This run uses the ASAP7 PDK with modified .lib files. The gates' delay, capacitance and power values were changed, so the results differ from those of the original ASAP7. The other PDK files (.lef, .gds, wire RC) are unchanged.

File: config.mk
export PLATFORM = asap7
export DESIGN_NAME = conversor_bin_bcd_flat
export DESIGN_NICKNAME = d
export VERILOG_FILES = /design/src/rtl/conversor_bin_bcd_pkg.sv /design/src/rtl/conversor_bin_bcd_if.sv /design/src/rtl/conversor_bin_bcd_ajuste_bcd.sv /design/src/rtl/conversor_bin_bcd.sv /design/src/flat_wrapper.sv
export SDC_FILE = /design/constraint.sdc
export NUM_CORES = 1
export LEC_CHECK = 0
export BUFFER_PORTS_ARGS = -buffer_cell BUFx2_ASAP7_75t_R
export CORE_ASPECT_RATIO = 1.2
export CORE_MARGIN = 1.2
export CORE_UTILIZATION = 29
export CORNER = TC
export CTS_CLUSTER_DIAMETER = 30
export DETAILED_ROUTE_END_ITERATION = 16
export SYNTH_ARGS = -nofsm -noshare
export SYNTH_HDL_FRONTEND = slang
export SYNTH_SLANG_ARGS = --single-unit
export TC_NLDM_LIB_FILES = /design/modified/asap7sc7p5t_AO_RVT_TT_nldm_211120.lib /design/modified/asap7sc7p5t_INVBUF_RVT_TT_nldm_220122.lib /design/modified/asap7sc7p5t_OA_RVT_TT_nldm_211120.lib /design/modified/asap7sc7p5t_SIMPLE_RVT_TT_nldm_211120.lib /design/modified/asap7sc7p5t_SEQ_RVT_TT_nldm_220123.lib
File: constraint.sdc
# times in ps, capacitances in fF
create_clock -name clk -period 210 [get_ports clk]
set_input_delay 10.5 -clock clk [delete_from_list [all_inputs] [get_ports clk]]
set_output_delay 10.5 -clock clk [all_outputs]
set_load 10 [all_outputs]
File: src/rtl/conversor_bin_bcd_pkg.sv
// Shared definitions for the binary-to-BCD converter: FSM state encodings,
// nibble-adjust constants and a helper that sizes the iteration counter.
package conversor_bin_bcd_pkg;

  // 2'd3 is not a legal state; the FSM sends it back to OCIOSO.
  typedef enum logic [1:0] {
    OCIOSO  = 2'd0,
    DESLOCA = 2'd1,
    FIM     = 2'd2
  } estado_t;

  // A BCD nibble at or above the threshold gets the offset added before the shift.
  localparam logic [3:0] BCD_AJUSTE_LIMIAR = 4'd5;
  localparam logic [3:0] BCD_AJUSTE_SOMA   = 4'd3;

  // Bits needed for a counter that must hold the value 'largura'.
  function automatic int largura_contador(input int largura);
    return $clog2(largura + 1);
  endfunction

endpackage

File: src/rtl/conversor_bin_bcd_if.sv
// Request/result bundle between a value producer and the BCD converter.
// Optional macro CONV_BCD_APAGA_EN adds the leading-zero blanking vector 'apaga'.
interface conversor_bin_bcd_if #(
  parameter int LARGURA = 8,
  parameter int DIGITOS = 3
);

  logic                   inicio;
  logic [LARGURA-1:0]     entrada;
  logic                   ocupado;
  logic                   pronto;
  logic [4*DIGITOS-1:0]   saida;
`ifdef CONV_BCD_APAGA_EN
  logic [DIGITOS-1:0]     apaga;
`endif

`ifdef CONV_BCD_APAGA_EN
  modport master (output inicio, entrada, input ocupado, pronto, saida, apaga);
  modport slave  (input inicio, entrada, output ocupado, pronto, saida, apaga);
`else
  modport master (output inicio, entrada, input ocupado, pronto, saida);
  modport slave  (input inicio, entrada, output ocupado, pronto, saida);
`endif

endinterface

File: src/rtl/conversor_bin_bcd_ajuste_bcd.sv
// Combinational double-dabble cell: a BCD nibble of 5 or more gets +3 so the
// following left shift carries correctly into the next decimal digit.
module ajuste_bcd
  import conversor_bin_bcd_pkg::*;
(
  input  logic [3:0] digito,
  output logic [3:0] ajustado
);

  // Add-3 when the nibble would reach 10 or more after doubling; 4-bit wrap is harmless.
  assign ajustado = (digito >= BCD_AJUSTE_LIMIAR) ? digito + BCD_AJUSTE_SOMA : digito;

endmodule

File: src/rtl/conversor_bin_bcd.sv
// Sequential binary-to-BCD converter (shift-and-add-3), one input bit per clock.
// inicio accepted in OCIOSO -> LARGURA cycles in DESLOCA -> one FIM cycle with pronto.
// saida is loaded on the edge that enters FIM, so it is valid while pronto is high
// and holds the previous result for the whole conversion.
// Optional macro CONV_BCD_APAGA_EN adds the 'apaga' leading-zero blanking output.
module conversor_bin_bcd
  import conversor_bin_bcd_pkg::*;
#(
  parameter int LARGURA = 8,
  parameter int DIGITOS = 3
) (
  input  logic                 clk,
  input  logic                 rst,
  conversor_bin_bcd_if.slave   bus
);

  localparam int CW = largura_contador(LARGURA);

  estado_t               estado;
  estado_t               prox_estado;
  logic [LARGURA-1:0]    bin_q;
  logic [4*DIGITOS-1:0]  bcd_q;
  logic [4*DIGITOS-1:0]  bcd_adj;
  logic [4*DIGITOS-1:0]  bcd_shift;
  logic [CW-1:0]         cnt_q;
  logic                  aceita;
  logic                  ultimo;

  // One adjust cell per BCD digit of the accumulator.
  for (genvar g = 0; g < DIGITOS; g++) begin : g_ajuste
    ajuste_bcd u_ajuste (
      .digito   (bcd_q[4*g +: 4]),
      .ajustado (bcd_adj[4*g +: 4])
    );
  end

  // Adjusted accumulator shifted left, taking in the binary MSB; overflow bits are dropped.
  assign bcd_shift = (bcd_adj << 1) | {{(4*DIGITOS-1){1'b0}}, bin_q[LARGURA-1]};
  assign aceita    = (estado == OCIOSO) && bus.inicio;
  assign ultimo    = (estado == DESLOCA) && (cnt_q == CW'(1));

  // State register.
  always_ff @(posedge clk or posedge rst) begin
    // NOTE: sequential state uses non-blocking assignments so every flop samples pre-edge values.
    if (rst) estado <= OCIOSO;
    else     estado <= prox_estado;
  end

  // Next-state logic.
  always_comb begin
    // NOTE: default assignment first, so no path leaves prox_estado unassigned (no latch).
    prox_estado = OCIOSO;
    case (estado)
      OCIOSO:  prox_estado = bus.inicio ? DESLOCA : OCIOSO;
      DESLOCA: prox_estado = (cnt_q == CW'(1)) ? FIM : DESLOCA;
      FIM:     prox_estado = OCIOSO;
      default: prox_estado = OCIOSO;
    endcase
  end

  // Status outputs decoded from the state.
  always_comb begin
    bus.ocupado = (estado == DESLOCA) || (estado == FIM);
    bus.pronto  = (estado == FIM);
  end

  // Shift datapath: load on an accepted request, shift one bit per DESLOCA cycle.
  always_ff @(posedge clk or posedge rst) begin
    if (rst) begin
      bin_q <= '0;
      bcd_q <= '0;
      cnt_q <= '0;
    end else if (aceita) begin
      bin_q <= bus.entrada;
      bcd_q <= '0;
      cnt_q <= CW'(LARGURA);
    end else if (estado == DESLOCA) begin
      bin_q <= bin_q << 1;
      bcd_q <= bcd_shift;
      cnt_q <= cnt_q - CW'(1);
    end
  end

  // Result register: updated only when the last shift completes, so displays never see partial values.
  always_ff @(posedge clk or posedge rst) begin
    if (rst)         bus.saida <= '0;
    else if (ultimo) bus.saida <= bcd_shift;
  end

`ifdef CONV_BCD_APAGA_EN
  logic [DIGITOS-1:0] apaga_prox;
  logic               zeros_acima;

  // Digit k (k >= 1) is blanked when it and every higher digit are zero; digit 0 always shows.
  always_comb begin
    apaga_prox  = '0;
    zeros_acima = 1'b1;
    for (int k = DIGITOS - 1; k >= 1; k--) begin
      zeros_acima   = zeros_acima && (bcd_shift[4*k +: 4] == 4'd0);
      apaga_prox[k] = zeros_acima;
    end
  end

  // Blanking mask is registered together with saida.
  always_ff @(posedge clk or posedge rst) begin
    if (rst)         bus.apaga <= '0;
    else if (ultimo) bus.apaga <= apaga_prox;
  end
`endif

endmodule

File: src/flat_wrapper.sv
// flat-port wrapper written by rule: the top's interface ports become plain ports
module conversor_bin_bcd_flat import conversor_bin_bcd_pkg::*;
#(
  parameter int LARGURA = 8,
  parameter int DIGITOS = 3
)
  (clk, rst, bus_inicio, bus_entrada, bus_ocupado, bus_pronto, bus_saida);
  conversor_bin_bcd_if #(.LARGURA(LARGURA), .DIGITOS(DIGITOS)) bus_i ();
  input  logic clk;
  input  logic rst;
  input wire logic [$bits(bus_i.inicio)-1:0] bus_inicio;
  input wire logic [$bits(bus_i.entrada)-1:0] bus_entrada;
  output wire logic [$bits(bus_i.ocupado)-1:0] bus_ocupado;
  output wire logic [$bits(bus_i.pronto)-1:0] bus_pronto;
  output wire logic [$bits(bus_i.saida)-1:0] bus_saida;
  assign bus_i.inicio = bus_inicio;
  assign bus_i.entrada = bus_entrada;
  assign bus_ocupado = bus_i.ocupado;
  assign bus_pronto = bus_i.pronto;
  assign bus_saida = bus_i.saida;
  conversor_bin_bcd #(.LARGURA(LARGURA), .DIGITOS(DIGITOS)) u_core (.clk(clk), .rst(rst), .bus(bus_i));
endmodule
File: asap7_excerpts/config.mk
# From asap7/config.mk (excerpt)
# A value set with ?= is a default, which the design's own settings replace.
export DONT_USE_CELLS          = *x1p*_ASAP7* *xp*_ASAP7*
export DONT_USE_CELLS          += SDF* ICG*
export PLACE_DENSITY ?= 0.60
export MIN_ROUTING_LAYER       ?= M2
export MIN_CLK_ROUTING_LAYER   ?= M4
export MAX_ROUTING_LAYER       ?= M7
File: asap7_excerpts/tech.lef
# From asap7/lef/asap7_tech_1x_201209.lef (excerpt)
LAYER M2
  TYPE ROUTING ;
  DIRECTION HORIZONTAL ;
  WIDTH 0.018 ;
  PITCH 0.045 0.036 ;
END M2
LAYER M3
  TYPE ROUTING ;
  DIRECTION VERTICAL ;
  PITCH 0.036 ;
  WIDTH 0.018 ;
END M3
LAYER M4
  TYPE ROUTING ;
  DIRECTION HORIZONTAL ;
  PITCH 0.048 ;
  WIDTH 0.024 ;
END M4
LAYER M5
  TYPE ROUTING ;
  DIRECTION VERTICAL ;
  PITCH 0.048 ;
  WIDTH 0.024 ;
END M5
LAYER M6
  TYPE ROUTING ;
  DIRECTION HORIZONTAL ;
  PITCH 0.064 ;
  WIDTH 0.032 ;
END M6
LAYER M7
  TYPE ROUTING ;
  DIRECTION VERTICAL ;
  PITCH 0.064 ;
  WIDTH 0.032 ;
  TYPE ROUTING ;
  DIRECTION VERTICAL ;
END M7
# From asap7/lef/asap7sc7p5t_28_R_1x_220121a.lef (excerpt)
SITE asap7sc7p5t
  CLASS CORE ;
  SIZE 0.054 BY 0.270 ;
END asap7sc7p5t
File: asap7_excerpts/setRC.tcl
# From asap7/setRC.tcl (excerpt)
# Resistance in kohm and capacitance in fF, per um of wire. Final timing uses extracted values instead.
set_layer_rc -layer M2 -resistance 4.62311E-02 -capacitance 1.84542E-01
set_layer_rc -layer M3 -resistance 3.63251E-02 -capacitance 1.53955E-01
set_layer_rc -layer M4 -resistance 2.03083E-02 -capacitance 1.89434E-01
set_layer_rc -layer M5 -resistance 1.93005E-02 -capacitance 1.71593E-01
set_layer_rc -layer M6 -resistance 1.18619E-02 -capacitance 1.76146E-01
set_layer_rc -layer M7 -resistance 1.25311E-02 -capacitance 1.47030E-01
set_wire_rc -signal -resistance 3.23151E-02 -capacitance 1.73323E-01
set_wire_rc -clock -resistance 5.13971E-02 -capacitance 1.44549E-01
File: asap7_excerpts/modified/cells.lib
/* modified .lib (not the original values) */
/* An excerpt, not the whole library; the values are the modified ones that the flow read. It holds,
   for a selection of cell families, the type with the most total area after synthesis. It also
   covers part of the worst setup path after synthesis. Some of that path's arcs have their delay
   table, with only the index points near the path's slews and loads. Of an arc's conditions, only
   those that set its delay on the path are kept. The other tables are samples, cut to their first
   index points. All files have the units and conditions of the first. Everything else is left out.
   */
/* /design/modified/asap7sc7p5t_AO_RVT_TT_nldm_211120.lib (modified) */
library (asap7sc7p5t_AO_RVT_TT_nldm_211120) {
  delay_model : table_lookup;
  capacitive_load_unit (1,ff);
  leakage_power_unit : "1pW";
  time_unit : "1ps";
  voltage_unit : "1V";
  nom_voltage : 0.7;
  lu_table_template (delay_template_7x7_x1) {
    variable_1 : input_net_transition;
    variable_2 : total_output_net_capacitance;
  }
  power_lut_template (power_template_7x7_x1) {
    variable_1 : input_transition_time;
    variable_2 : total_output_net_capacitance;
  }
  cell (AO21x1_ASAP7_75t_R) {
    area : 0.08748;
    leakage_power () {
      value : 76.4398;
    }
    pin (Y) {
      direction : output;
      function : "(A1 * A2) + (B)";
      internal_power () {
        related_pin : "B";
        when : "(!A1 * !A2)";
        rise_power (power_template_7x7_x1) {
          index_1 ("5, 10, 20");
          index_2 ("0.72, 1.44");
          values ( \
            "0.129372, 0.134561", \
            "0.124047, 0.128943", \
            "0.11883, 0.122956" \
          );
        }
      }
    }
    pin (A1) {
      direction : input;
      capacitance : 0.44482;
      rise_capacitance : 0.44482;
      fall_capacitance : 0.437983;
    }
    pin (A2) {
      direction : input;
      capacitance : 0.456016;
      rise_capacitance : 0.456016;
      fall_capacitance : 0.455688;
    }
    pin (B) {
      direction : input;
      capacitance : 0.45659;
      rise_capacitance : 0.451608;
      fall_capacitance : 0.45659;
    }
  }
  cell (AOI21x1_ASAP7_75t_R) {
    area : 0.11664;
    pin (Y) {
      direction : output;
      function : "(!A1 * !B) + (!A2 * !B)";
      timing () {
        related_pin : "B";
        timing_sense : negative_unate;
        timing_type : combinational;
        when : "(A1 * !A2)";
        cell_rise (delay_template_7x7_x1) {
          index_1 ("5, 10");
          index_2 ("0.36, 0.72");
          values ( \
            "6.24941, 7.29603", \
            "7.31634, 8.34541" \
          );
        }
      }
    }
    pin (A1) {
      direction : input;
      capacitance : 0.890016;
      rise_capacitance : 0.879064;
      fall_capacitance : 0.890016;
    }
    pin (A2) {
      direction : input;
      capacitance : 0.770631;
      rise_capacitance : 0.770631;
      fall_capacitance : 0.769972;
    }
    pin (B) {
      direction : input;
      capacitance : 0.907496;
      rise_capacitance : 0.907496;
      fall_capacitance : 0.90592;
    }
  }
}
/* /design/modified/asap7sc7p5t_INVBUF_RVT_TT_nldm_220122.lib (modified) */
library (asap7sc7p5t_INVBUF_RVT_TT_nldm_211120) {
  lu_table_template (delay_template_7x7_x1) {
    variable_1 : input_net_transition;
    variable_2 : total_output_net_capacitance;
  }
  cell (BUFx2_ASAP7_75t_R) {
    area : 0.0729;
    leakage_power () {
      value : 75.0343;
    }
    pin (Y) {
      direction : output;
      function : "A";
    }
    pin (A) {
      direction : input;
      capacitance : 0.464823;
      rise_capacitance : 0.464823;
      fall_capacitance : 0.46478;
    }
  }
  cell (BUFx4f_ASAP7_75t_R) {
    area : 0.11664;
    pin (Y) {
      direction : output;
      function : "A";
      timing () {
        related_pin : "A";
        timing_sense : positive_unate;
        timing_type : combinational;
        cell_fall (delay_template_7x7_x1) {
          index_1 ("5, 10, 20");
          index_2 ("2.88, 5.76");
          values ( \
            "17.5583, 20.5875", \
            "19.3682, 22.2991", \
            "22.941, 25.9408" \
          );
        }
      }
    }
    pin (A) {
      direction : input;
      capacitance : 0.873645;
      rise_capacitance : 0.873645;
      fall_capacitance : 0.873262;
    }
  }
  cell (BUFx6f_ASAP7_75t_R) {
    area : 0.1458;
    pin (Y) {
      direction : output;
      function : "A";
      timing () {
        related_pin : "A";
        timing_sense : positive_unate;
        timing_type : combinational;
        cell_fall (delay_template_7x7_x1) {
          index_1 ("20, 40");
          index_2 ("5.76, 11.52");
          values ( \
            "23.4789, 27.2467", \
            "29.6023, 33.501" \
          );
        }
      }
    }
    pin (A) {
      direction : input;
      capacitance : 1.0465;
      rise_capacitance : 1.04547;
      fall_capacitance : 1.0465;
    }
  }
  cell (INVx1_ASAP7_75t_R) {
    area : 0.04374;
    leakage_power () {
      value : 41.9502;
    }
    pin (Y) {
      direction : output;
      function : "!A";
      timing () {
        related_pin : "A";
        timing_sense : negative_unate;
        timing_type : combinational;
        cell_rise (delay_template_7x7_x1) {
          index_1 ("5, 10, 20");
          index_2 ("0.72, 1.44, 2.88");
          values ( \
            "5.87108, 8.36506, 13.2392", \
            "7.39446, 9.87351, 14.716", \
            "9.85422, 12.9783, 17.9899" \
          );
        }
      }
    }
    pin (A) {
      direction : input;
      capacitance : 0.440149;
      rise_capacitance : 0.440149;
      fall_capacitance : 0.439949;
    }
  }
}
/* /design/modified/asap7sc7p5t_OA_RVT_TT_nldm_211120.lib (modified) */
library (asap7sc7p5t_OA_RVT_TT_nldm_211120) {
  lu_table_template (delay_template_7x7_x1) {
    variable_1 : input_net_transition;
    variable_2 : total_output_net_capacitance;
  }
  power_lut_template (power_template_7x7_x1) {
    variable_1 : input_transition_time;
    variable_2 : total_output_net_capacitance;
  }
  cell (OAI22x1_ASAP7_75t_R) {
    area : 0.1458;
    leakage_power () {
      value : 87.972;
    }
    pin (Y) {
      direction : output;
      function : "(!A1 * !A2) + (!B1 * !B2)";
      timing () {
        related_pin : "A1";
        timing_sense : negative_unate;
        timing_type : combinational;
        cell_rise (delay_template_7x7_x1) {
          index_1 ("5, 10, 20");
          index_2 ("0.72, 1.44");
          values ( \
            "5.7815, 7.43658", \
            "6.47898, 8.13898", \
            "7.75746, 9.56911" \
          );
        }
      }
      internal_power () {
        related_pin : "B2";
        when : "(!A1 * A2 * !B1)";
        rise_power (power_template_7x7_x1) {
          index_1 ("5, 10, 20");
          index_2 ("0.72, 1.44, 2.88");
          values ( \
            "0.551347, 0.552551, 0.554787", \
            "0.542619, 0.54283, 0.548844", \
            "0.535267, 0.538173, 0.541915" \
          );
        }
      }
    }
    pin (A1) {
      direction : input;
      capacitance : 1.03816;
      rise_capacitance : 1.02259;
      fall_capacitance : 1.03816;
    }
    pin (A2) {
      direction : input;
      capacitance : 1.17195;
      rise_capacitance : 1.17195;
      fall_capacitance : 1.1701;
    }
    pin (B1) {
      direction : input;
      capacitance : 0.949386;
      rise_capacitance : 0.947757;
      fall_capacitance : 0.949386;
    }
    pin (B2) {
      direction : input;
      capacitance : 1.08814;
      rise_capacitance : 1.08814;
      fall_capacitance : 1.07311;
    }
  }
}
/* /design/modified/asap7sc7p5t_SIMPLE_RVT_TT_nldm_211120.lib (modified) */
library (asap7sc7p5t_SIMPLE_RVT_TT_nldm_211120) {
  lu_table_template (delay_template_7x7_x1) {
    variable_1 : input_net_transition;
    variable_2 : total_output_net_capacitance;
  }
  cell (AND2x2_ASAP7_75t_R) {
    area : 0.08748;
    leakage_power () {
      value : 86.8759;
    }
    pin (Y) {
      direction : output;
      function : "(A * B)";
      timing () {
        related_pin : "B";
        timing_sense : positive_unate;
        timing_type : combinational;
        cell_fall (delay_template_7x7_x1) {
          index_1 ("5, 10, 20");
          index_2 ("1.44, 2.88");
          values ( \
            "15.016, 17.4607", \
            "16.3513, 18.8095", \
            "19.2543, 21.6965" \
          );
        }
      }
    }
    pin (A) {
      direction : input;
      capacitance : 0.478493;
      rise_capacitance : 0.478493;
      fall_capacitance : 0.465402;
    }
    pin (B) {
      direction : input;
      capacitance : 0.521059;
      rise_capacitance : 0.520765;
      fall_capacitance : 0.521059;
    }
  }
  cell (NAND2x1_ASAP7_75t_R) {
    area : 0.08748;
    leakage_power () {
      value : 67.5143;
    }
    pin (Y) {
      direction : output;
      function : "(!A) + (!B)";
      timing () {
        related_pin : "A";
        timing_sense : negative_unate;
        timing_type : combinational;
        cell_rise (delay_template_7x7_x1) {
          index_1 ("5, 10, 20");
          index_2 ("0.72, 1.44, 2.88");
          values ( \
            "6.95266, 8.93867, 12.8123", \
            "8.10197, 10.1532, 14.0139", \
            "10.553, 12.5655, 16.474" \
          );
        }
      }
    }
    pin (A) {
      direction : input;
      capacitance : 0.881263;
      rise_capacitance : 0.881263;
      fall_capacitance : 0.849034;
    }
    pin (B) {
      direction : input;
      capacitance : 0.881395;
      rise_capacitance : 0.88007;
      fall_capacitance : 0.881395;
    }
  }
  cell (NOR2x1_ASAP7_75t_R) {
    area : 0.08748;
    leakage_power () {
      value : 70.574;
    }
    pin (Y) {
      direction : output;
      function : "(!A * !B)";
      timing () {
        related_pin : "A";
        timing_sense : negative_unate;
        timing_type : combinational;
        cell_rise (delay_template_7x7_x1) {
          index_1 ("5, 10, 20");
          index_2 ("0.72, 1.44");
          values ( \
            "6.2674, 8.16202", \
            "7.28277, 9.19235", \
            "8.89489, 11.0198" \
          );
        }
      }
    }
    pin (A) {
      direction : input;
      capacitance : 1.01137;
      rise_capacitance : 0.97338;
      fall_capacitance : 1.01137;
    }
    pin (B) {
      direction : input;
      capacitance : 1.02735;
      rise_capacitance : 1.02735;
      fall_capacitance : 1.02486;
    }
  }
  cell (OR3x1_ASAP7_75t_R) {
    area : 0.08748;
    leakage_power () {
      value : 54.3326;
    }
    pin (Y) {
      direction : output;
      function : "(A) + (B) + (C)";
    }
    pin (A) {
      direction : input;
      capacitance : 0.508698;
      rise_capacitance : 0.508698;
      fall_capacitance : 0.506894;
    }
    pin (B) {
      direction : input;
      capacitance : 0.475633;
      rise_capacitance : 0.465899;
      fall_capacitance : 0.475633;
    }
    pin (C) {
      direction : input;
      capacitance : 0.475879;
      rise_capacitance : 0.465237;
      fall_capacitance : 0.475879;
    }
  }
  cell (OR5x1_ASAP7_75t_R) {
    area : 0.11664;
    pin (Y) {
      direction : output;
      function : "(A) + (B) + (C) + (D) + (E)";
      timing () {
        related_pin : "D";
        timing_sense : positive_unate;
        timing_type : combinational;
        cell_fall (delay_template_7x7_x1) {
          index_1 ("5, 10, 20");
          index_2 ("1.44, 2.88");
          values ( \
            "50.6878, 58.1903", \
            "51.8807, 59.3522", \
            "53.9438, 61.441" \
          );
        }
      }
    }
    pin (A) {
      direction : input;
      capacitance : 0.444328;
      rise_capacitance : 0.444328;
      fall_capacitance : 0.443155;
    }
    pin (B) {
      direction : input;
      capacitance : 0.403914;
      rise_capacitance : 0.394014;
      fall_capacitance : 0.403914;
    }
    pin (C) {
      direction : input;
      capacitance : 0.402485;
      rise_capacitance : 0.392302;
      fall_capacitance : 0.402485;
    }
    pin (D) {
      direction : input;
      capacitance : 0.403027;
      rise_capacitance : 0.393055;
      fall_capacitance : 0.403027;
    }
    pin (E) {
      direction : input;
      capacitance : 0.435112;
      rise_capacitance : 0.424418;
      fall_capacitance : 0.435112;
    }
  }
  cell (TIEHIx1_ASAP7_75t_R) {
    area : 0.04374;
    leakage_power () {
      value : 0.36827;
    }
    pin (H) {
      direction : output;
      function : "1";
    }
  }
  cell (XNOR2x2_ASAP7_75t_R) {
    area : 0.16038;
    leakage_power () {
      value : 156.114;
    }
    pin (Y) {
      direction : output;
      function : "(A * B) + (!A * !B)";
      timing () {
        related_pin : "A";
        timing_sense : positive_unate;
        timing_type : combinational;
        when : "B";
        cell_rise (delay_template_7x7_x1) {
          index_1 ("5, 10");
          index_2 ("1.44, 2.88, 5.76");
          values ( \
            "12.7361, 14.8855, 18.5768", \
            "13.4077, 15.5568, 19.2487" \
          );
        }
      }
    }
    pin (A) {
      direction : input;
      capacitance : 0.807304;
      rise_capacitance : 0.803766;
      fall_capacitance : 0.807304;
    }
    pin (B) {
      direction : input;
      capacitance : 0.780489;
      rise_capacitance : 0.780489;
      fall_capacitance : 0.693689;
    }
  }
}
/* /design/modified/asap7sc7p5t_SEQ_RVT_TT_nldm_220123.lib (modified) */
library (asap7sc7p5t_SEQ_RVT_TT_nldm_220123) {
  lu_table_template (delay_template_7x7) {
    variable_1 : input_net_transition;
    variable_2 : total_output_net_capacitance;
  }
  power_lut_template (passive_power_template_7x1) {
    variable_1 : input_transition_time;
  }
  cell (DFFASRHQNx1_ASAP7_75t_R) {
    area : 0.37908;
    leakage_power () {
      value : 178.904;
    }
    pin (QN) {
      direction : output;
      function : "IQN";
      timing () {
        related_pin : "CLK";
        timing_sense : non_unate;
        timing_type : rising_edge;
        cell_fall (delay_template_7x7) {
          index_1 ("5, 10");
          index_2 ("0.72, 1.44");
          values ( \
            "30.8666, 34.2985", \
            "31.8764, 35.3162" \
          );
        }
      }
    }
    pin (CLK) {
      direction : input;
      capacitance : 0.314771;
      rise_capacitance : 0.314771;
      fall_capacitance : 0.313545;
      internal_power () {
        when : "(!D * !RESETN * !SETN * !QN)";
        rise_power (passive_power_template_7x1) {
          index_1 ("5, 10, 20");
          values ( \
            "0.224292, 0.221851, 0.217752" \
          );
        }
      }
    }
    pin (D) {
      direction : input;
      capacitance : 0.381942;
      rise_capacitance : 0.381942;
      fall_capacitance : 0.379953;
    }
    pin (RESETN) {
      direction : input;
      capacitance : 0.503057;
      rise_capacitance : 0.503057;
      fall_capacitance : 0.50138;
    }
    pin (SETN) {
      direction : input;
      capacitance : 0.734026;
      rise_capacitance : 0.732523;
      fall_capacitance : 0.734026;
    }
    ff (IQN,IQNN) {
      clear : "!SETN";
      clocked_on : "CLK";
      next_state : "!D";
      preset : "!RESETN";
    }
  }
}
Results with the modified .lib:
# After elaboration in Yosys (flattened, before gate mapping)
# Index checks and enable logic that the tools add are counted.
[totals]
reg_bits = 38
latchBits = 0
mem_bits_rw = 0
romBits = 0
inputBits = 11
out_inout_bits = 14
word_cells = 33
mem_count = 0
[op_classes]
add_sub_neg = 4
multipliers = 0
n_div = 0
order_cmp = 3
eq_ne = 3
shift = 0
muxes = 12
bitwise = 1
n_reduce_logical = 5
[ops]
columns = ["op", "n"]
rows = [
  ["12-bit two-way mux", 2],
  ["4-bit two-way mux", 4],
  ["8-bit two-way mux", 2],
  ["4-bit by 3-bit >= comparator with 1-bit output, second input constant", 3],
  ["12-bit by 1-bit OR with 12-bit output", 1],
  ["4-bit by 2-bit adder with 4-bit output, second input constant", 2],
  ["4-bit by 1-bit == test with 1-bit output, second input constant", 1],
  ["2-bit case mux with 2 select lines", 1],
  ["4-bit by 1-bit subtractor with 4-bit output, second input constant", 1],
  ["3-bit by 2-bit adder with 3-bit output, second input constant", 1],
  ["3-bit two-way mux", 1],
  ["2-bit by 1-bit == test with 1-bit output, second input constant", 1],
  ["2-bit == test, second input constant", 1],
  ["1-bit logical AND", 2],
  ["2-bit zero test", 1],
  ["2-bit two-way mux", 1],
  ["2-bit nonzero test", 1],
  ["1-bit logical OR", 1],
  ["1-bit two-way mux", 1],
]

# Logic depth before layout (Yosys ltp)
[depth]
ltp_word = 5
ltp_mapped = 6
ltp_nobuf = 5

# Hierarchy
# From an unflattened synthesis, not the netlist that was laid out.
[hier_totals]
cells_unflattened = 215
area_unflattened_um2 = 29.845
[modules_own_cells]
columns = ["module", "instances", "cells_each", "area_each_um2", "seq_area_each_um2"]
rows = [
  ["conversor_bin_bcd", 1, 176, 25.996, 14.405],
  ["ajuste_bcd", 3, 13, 1.283, 0.000],
]

# Least setup slack after synthesis
# No wires, ideal clock.
[synth_path]
path_kind = "register -> register"
from = "register u_core.estado[0]"
to = "register, netlist name u_core.bus.saida[10]"
setup_time_ps = 11.1
t_arrival_ps = 156.6
t_required_ps = 198.9
path_slack_ps = 42.3
stages_incl_launch_ff = 6
path_buffers = 2
period_less_slack_ps = 167.7
cell_sequence = "DFFASRHQNx1 -> BUFx4f -> OR5x1 -> BUFx6f -> AND2x2 -> AOI21x1"
[synth_via]
elab_chain_cells = 2
[synth_lines]
columns = ["element", "line_no", "text"]
rows = [
  ["start, declared", "conversor_bin_bcd.sv:19", "estado_t estado;"],
  ["start signal, assigned", "conversor_bin_bcd.sv:46", "else estado <= prox_estado;"],
  ["2-bit by 1-bit == test with 1-bit output", "conversor_bin_bcd.sv:40", "assign ultimo = (estado == DESLOCA) && (cnt_q == CW'(1));"],
  ["1-bit logical AND", "conversor_bin_bcd.sv:40", ""],
]
# Every way passes these cells.
# A chain may end at the register's enable or synchronous reset.

# Final worst setup path
[layout_path]
from = "register u_core.estado[0]"
to = "output bus_ocupado"
[layout_via]
elab_chain_cells = 2
[layout_lines]
columns = ["element", "line_no", "text"]
rows = [
  ["2-bit by 1-bit == test with 1-bit output or 2-bit == test (tied branches)", "conversor_bin_bcd.sv:63", "bus.ocupado = (estado == DESLOCA) || (estado == FIM);"],
  ["1-bit logical OR (*)", "conversor_bin_bcd.sv:63", ""],
  ["end, declared", "flat_wrapper.sv:13", "output wire logic [$bits(bus_i.ocupado)-1:0] bus_ocupado;"],
]
# Mark *: on every way between the ends. The rest lies on a longest branch, timed or not.

# The excerpt's cells in the synthesized netlist
[synth_cell_usage]
columns = ["cell_type", "n", "area_um2"]
rows = [
  ["DFFASRHQNx1", 38, 14.405],
  ["OAI22x1", 12, 1.750],
  ["AO21x1", 19, 1.662],
  ["INVx1", 29, 1.268],
  ["NAND2x1", 12, 1.050],
  ["AOI21x1", 6, 0.700],
  ["AND2x2", 7, 0.612],
  ["BUFx2", 8, 0.583],
  ["NOR2x1", 6, 0.525],
  ["XNOR2x2", 3, 0.481],
  ["OR3x1", 5, 0.437],
  ["BUFx6f", 2, 0.292],
  ["BUFx4f", 1, 0.117],
  ["OR5x1", 1, 0.117],
  ["TIEHIx1", 1, 0.044],
  ["other types (12)", 42, 4.651],
  ["total", 192, 28.693],
]

# Slew, load and delay along the worst setup path after synthesis
# No wires, ideal clock.
[synth_path_start]
path_kind = "register -> register"
launch_clk_at_ps = 0.0
[synth_path_arcs]
columns = ["cell_type", "pins", "edges", "in_slew_ps", "output_load_fF", "cell_delay_ps", "out_arrival_ps"]
rows = [
  ["DFFASRHQNx1", "CLK -> QN", "rise -> fall", 0.0, 0.87, 30.6, 30.6],
  ["BUFx4f", "A -> Y", "fall -> fall", 13.3, 5.09, 22.8, 53.4],
  ["OR5x1", "D -> Y", "fall -> fall", 13.2, 1.89, 54.9, 108.3],
  ["BUFx6f", "A -> Y", "fall -> fall", 25.5, 6.34, 25.5, 133.8],
  ["AND2x2", "B -> Y", "fall -> fall", 12.3, 0.91, 16.1, 150.0],
  ["AOI21x1", "B -> Y", "fall -> rise", 6.6, 0.38, 6.6, 156.6],
]
[synth_capture]
t_arrival_ps = 156.6
t_required_ps = 198.9
path_slack_ps = 42.3

Results with the modified .lib:
==> results.yml <==
clocking:
  cts_root_buffer: "BUFx2"
  ctsHtreeMaxLevel: 2
  clk_latency_ps: 50
  cts_buffers: 5
  cts_tree: "built"
  clkTransAtPathRegs_ps: 32
  cts.sinks: 38
  clockBufferDepth: 2
setup_path:
  arrival_ps: 187
  path_max_fanout: 16
  worstPathRequired_ps: 200
  cp_slowest_cell: "DFFASRHQNx1"
  reg2reg_depth: 5
  endpoint: "bus_ocupado"
  reg2reg_from: "u_core.cnt_q[1]$_DFFE_PP0P_"
  start_kind: "flop"
  startpoint: "u_core.estado[0]$_DFF_PP0_"
  r2r_end: "u_core.bus.saida[6]$_DFFE_PP0P_"
  crit_path_cell_trace: "BUFx4f -> XOR2x2 -> BUFx2"
  critical_path_class: "reg2out"
  max_stage_delay_ps: 42
  end_kind: "primary output"
  r2r_slack_ps: 37
global_route:
  grt_pass1_vias: 1858
  track_usage_pct: 4.25
  grtUsagem2_pct: 9.37
  grtUsagem4_pct: 1.80
  grt_most_used_layer: "M2"
  grt_max_degree: 39
  grt_overflow: 0
  grt_pass1_wl_um: 869
  grt.m3_usage_pct: 8.53
cells_and_area:
  area_growth_syn_to_layout_pct: 21.7
  antenna_cells: 0
  final_area_um2: 34.9
  drive_above_1_share_pct: 28.2
  most-common-layout-cells: "38 x DFFASRHQNx1, 38 x TIEHIx1, 36 x BUFx2, 29 x INVx1, 19 x AO21x1"
  fin_nets: 272
logic_synthesis:
  synthArstFlopShare_pct: 100
  ys_warn_count: 1
  synth_area_um2: 28.7
  synth_top_cell_area_share_pct: 50.2
  yosysSeqAreaShare_pct: 50.2
  syn_avg_cell_area_um2: 0.149
  synth.area.top_cells: "DFFASRHQNx1 50%, OAI22x1 6.1%, AO21x1 5.8%"
  yosysUniqueCellTypes: 27
  synth_flop_cell: "DFFASRHQNx1"
  yosysTopAreaCell: "DFFASRHQNx1"
  synthXorXnorAreaFrac_pct: 2.24
  syn_inst: 192
  synth_comb_area_leader: "compound AO/OA/AOI/OAI gates"
  synth_compound_area_share_pct: 24.9
  synthAdderAreaFrac_pct: 0
  synth_seq_cells: 38
  synth-simple-area-share_pct: 14.4
sta:
  final.min_clock_period_ps: 197
  report.final.slew_viol_count: 0
  fmax_mhz: 5060
  fin_crit_sh_pct: 94.0
  timing.max_slew.rel_slack_pct: 73.1
  tightest_slew_ps: 86.1
  grt_setup_unrepaired: "no"
  fin_skew_ps: 4.25
  final-setup-viol-count: 0
  hold_violations: 0
  setup_tns_ps: 0
floorplan:
  die-area_um2: 153
  start_util_pct: 30.2
  rows: 39
  die_w_um: 11.5
  die_h_um: 13.3
  boundaryPins: 25
  coreArea_um2: 95.0
run:
  drv_cap: 0
placement:
  place_area_um2: 33.8
  gp_congestion: 0.525
  portBuffers: 24
  dp_hpwl_um: 362
detailed_routing:
  num_vias: 1948
  drc: 0
  finalWirelength_um: 513
  drt.antenna.violating_nets: 0
  detail_route.wl_per_cell_um: 1.51
  vias_per_cell: 5.73
  first_pass_iters: 2
  drt-initial-drc-count: 44
status:
  outcome: "complete, no violations"
worst_hold_path:
  holdCritPathClass: "in2reg"
power_and_ir_drop:
  p_per_area_nw_per_um2: 32600
  vdd_ir_drop_max_uv: 7130
  p_leak_nw: 12.8
[cells by family (layout without fill, tap and decap cells)]
| kind of cell | after synthesis | count (layout) |
|---|---|---|
| DFF | 38 | 38 |
| other | 1 | 38 |
| and+or+nand+nor | 44 | 44 |
| AOI/OAI and AO/OA | 64 | 64 |
| xor gates and xnor gates | 4 | 4 |
| buffers and inverters | 41 | 74 |
[final cells by class]
type	instances	area [um^2]
clock buffer	5	0.365
clock inverter	3	0.248
fill	484	60.0
inverter	30	1.33
multi-input combinational	112	11.9
sequential	38	14.4
tap	78	2.27
tie	38	1.66
timing repair buffer	36	2.73
[what timing repair did]
action                     CTS  global route
setup buffers                0             0
setup endpoints to repair    0             1
hold buffers                 7             0
gates resized for setup      0             1
hold endpoints to repair     5             0
[how the worst min path moves through the flow]
| stage | startpoint | end | cells past startpoint |
|---|---|---|---|
| after floorplan | bus_entrada[0] | u_core.bin_q[0]$_DFFE_PP0P_ | 1 |
| after global placement | u_core.bus.saida[7]$_DFFE_PP0P_ | u_core.bus.saida[7]$_DFFE_PP0P_ | 1 |
| after detailed placement | u_core.bus.saida[7]$_DFFE_PP0P_ | u_core.bus.saida[7]$_DFFE_PP0P_ | 1 |
| after CTS | bus_entrada[2] | u_core.bin_q[2]$_DFFE_PP0P_ | 4 |
| after global routing | bus_entrada[4] | u_core.bin_q[4]$_DFFE_PP0P_ | 4 |
| final | bus_entrada[6] | u_core.bin_q[6]$_DFFE_PP0P_ | 4 |
[registers in the layout, summed over array words and instances (netlist names)]
register / cells
u_core.bcd_q: 12
u_core.bus.saida: 12
u_core.bin_q: 8
u_core.cnt_q: 4
u_core.estado: 2
[metal layers]
| layer | routed length, um | vias to the layer above |
|---|---|---|
| M7 | 0 | - |
| M6 | 0 | 0 |
| M3 | 252 | 84 |
| M1 | - | 736 |
| M4 | 44 | 11 |
| M5 | 8 | 0 |
| M2 | 207 | 1117 |
[synthesized netlist by cell type, types with 5 or more instances]
cell type and count:
OAI21x1 7, OAI22x1 12, NAND2x1 12, DFFASRHQNx1 38, BUFx2 8, INVx1 29, NOR2x1 6, OR3x1 5
AO21x1 19, AND3x1 6, AOI21x1 6, AND2x2 7, OA21x2 14
[power breakdown]
part           total, mW  internal [mW]  switching [mW]  leakage [nW]
combinational      0.685          0.325           0.360          8.48
sequential         0.361          0.279          0.0819          3.93
clock             0.0921         0.0323          0.0597         0.418
total               1.14          0.636           0.502          12.8
[critical path, delay by kind of cell (launching register included)]
| kind | cells | cell delay [ps] |
|---|---|---|
| flops | 1 | 42 |
| xor+xnor | 1 | 23 |
| buf+inv | 2 | 66 |
[metrics by stage]
step | hold slack, ps | setup WS [ps] | utilization, % | cells | power, mW
final | 1.57 | 12.5 | 36.8 | 340 | 1.14
after global routing | 0.00834 | 4.03 | 36.8 | 340 | 1.19
after CTS | 0.241 | 8.81 | 36.8 | 340 | 1.14
after detailed placement | 31.6 | 39.8 | 35.6 | 325 | 1.05
after global placement | 31.5 | 41.5 | 35.6 | 325 | 1.05
after floorplan | 15.7 | 42.3 | - | 229 | 0.973
Power figures use the tool's default switching activity.
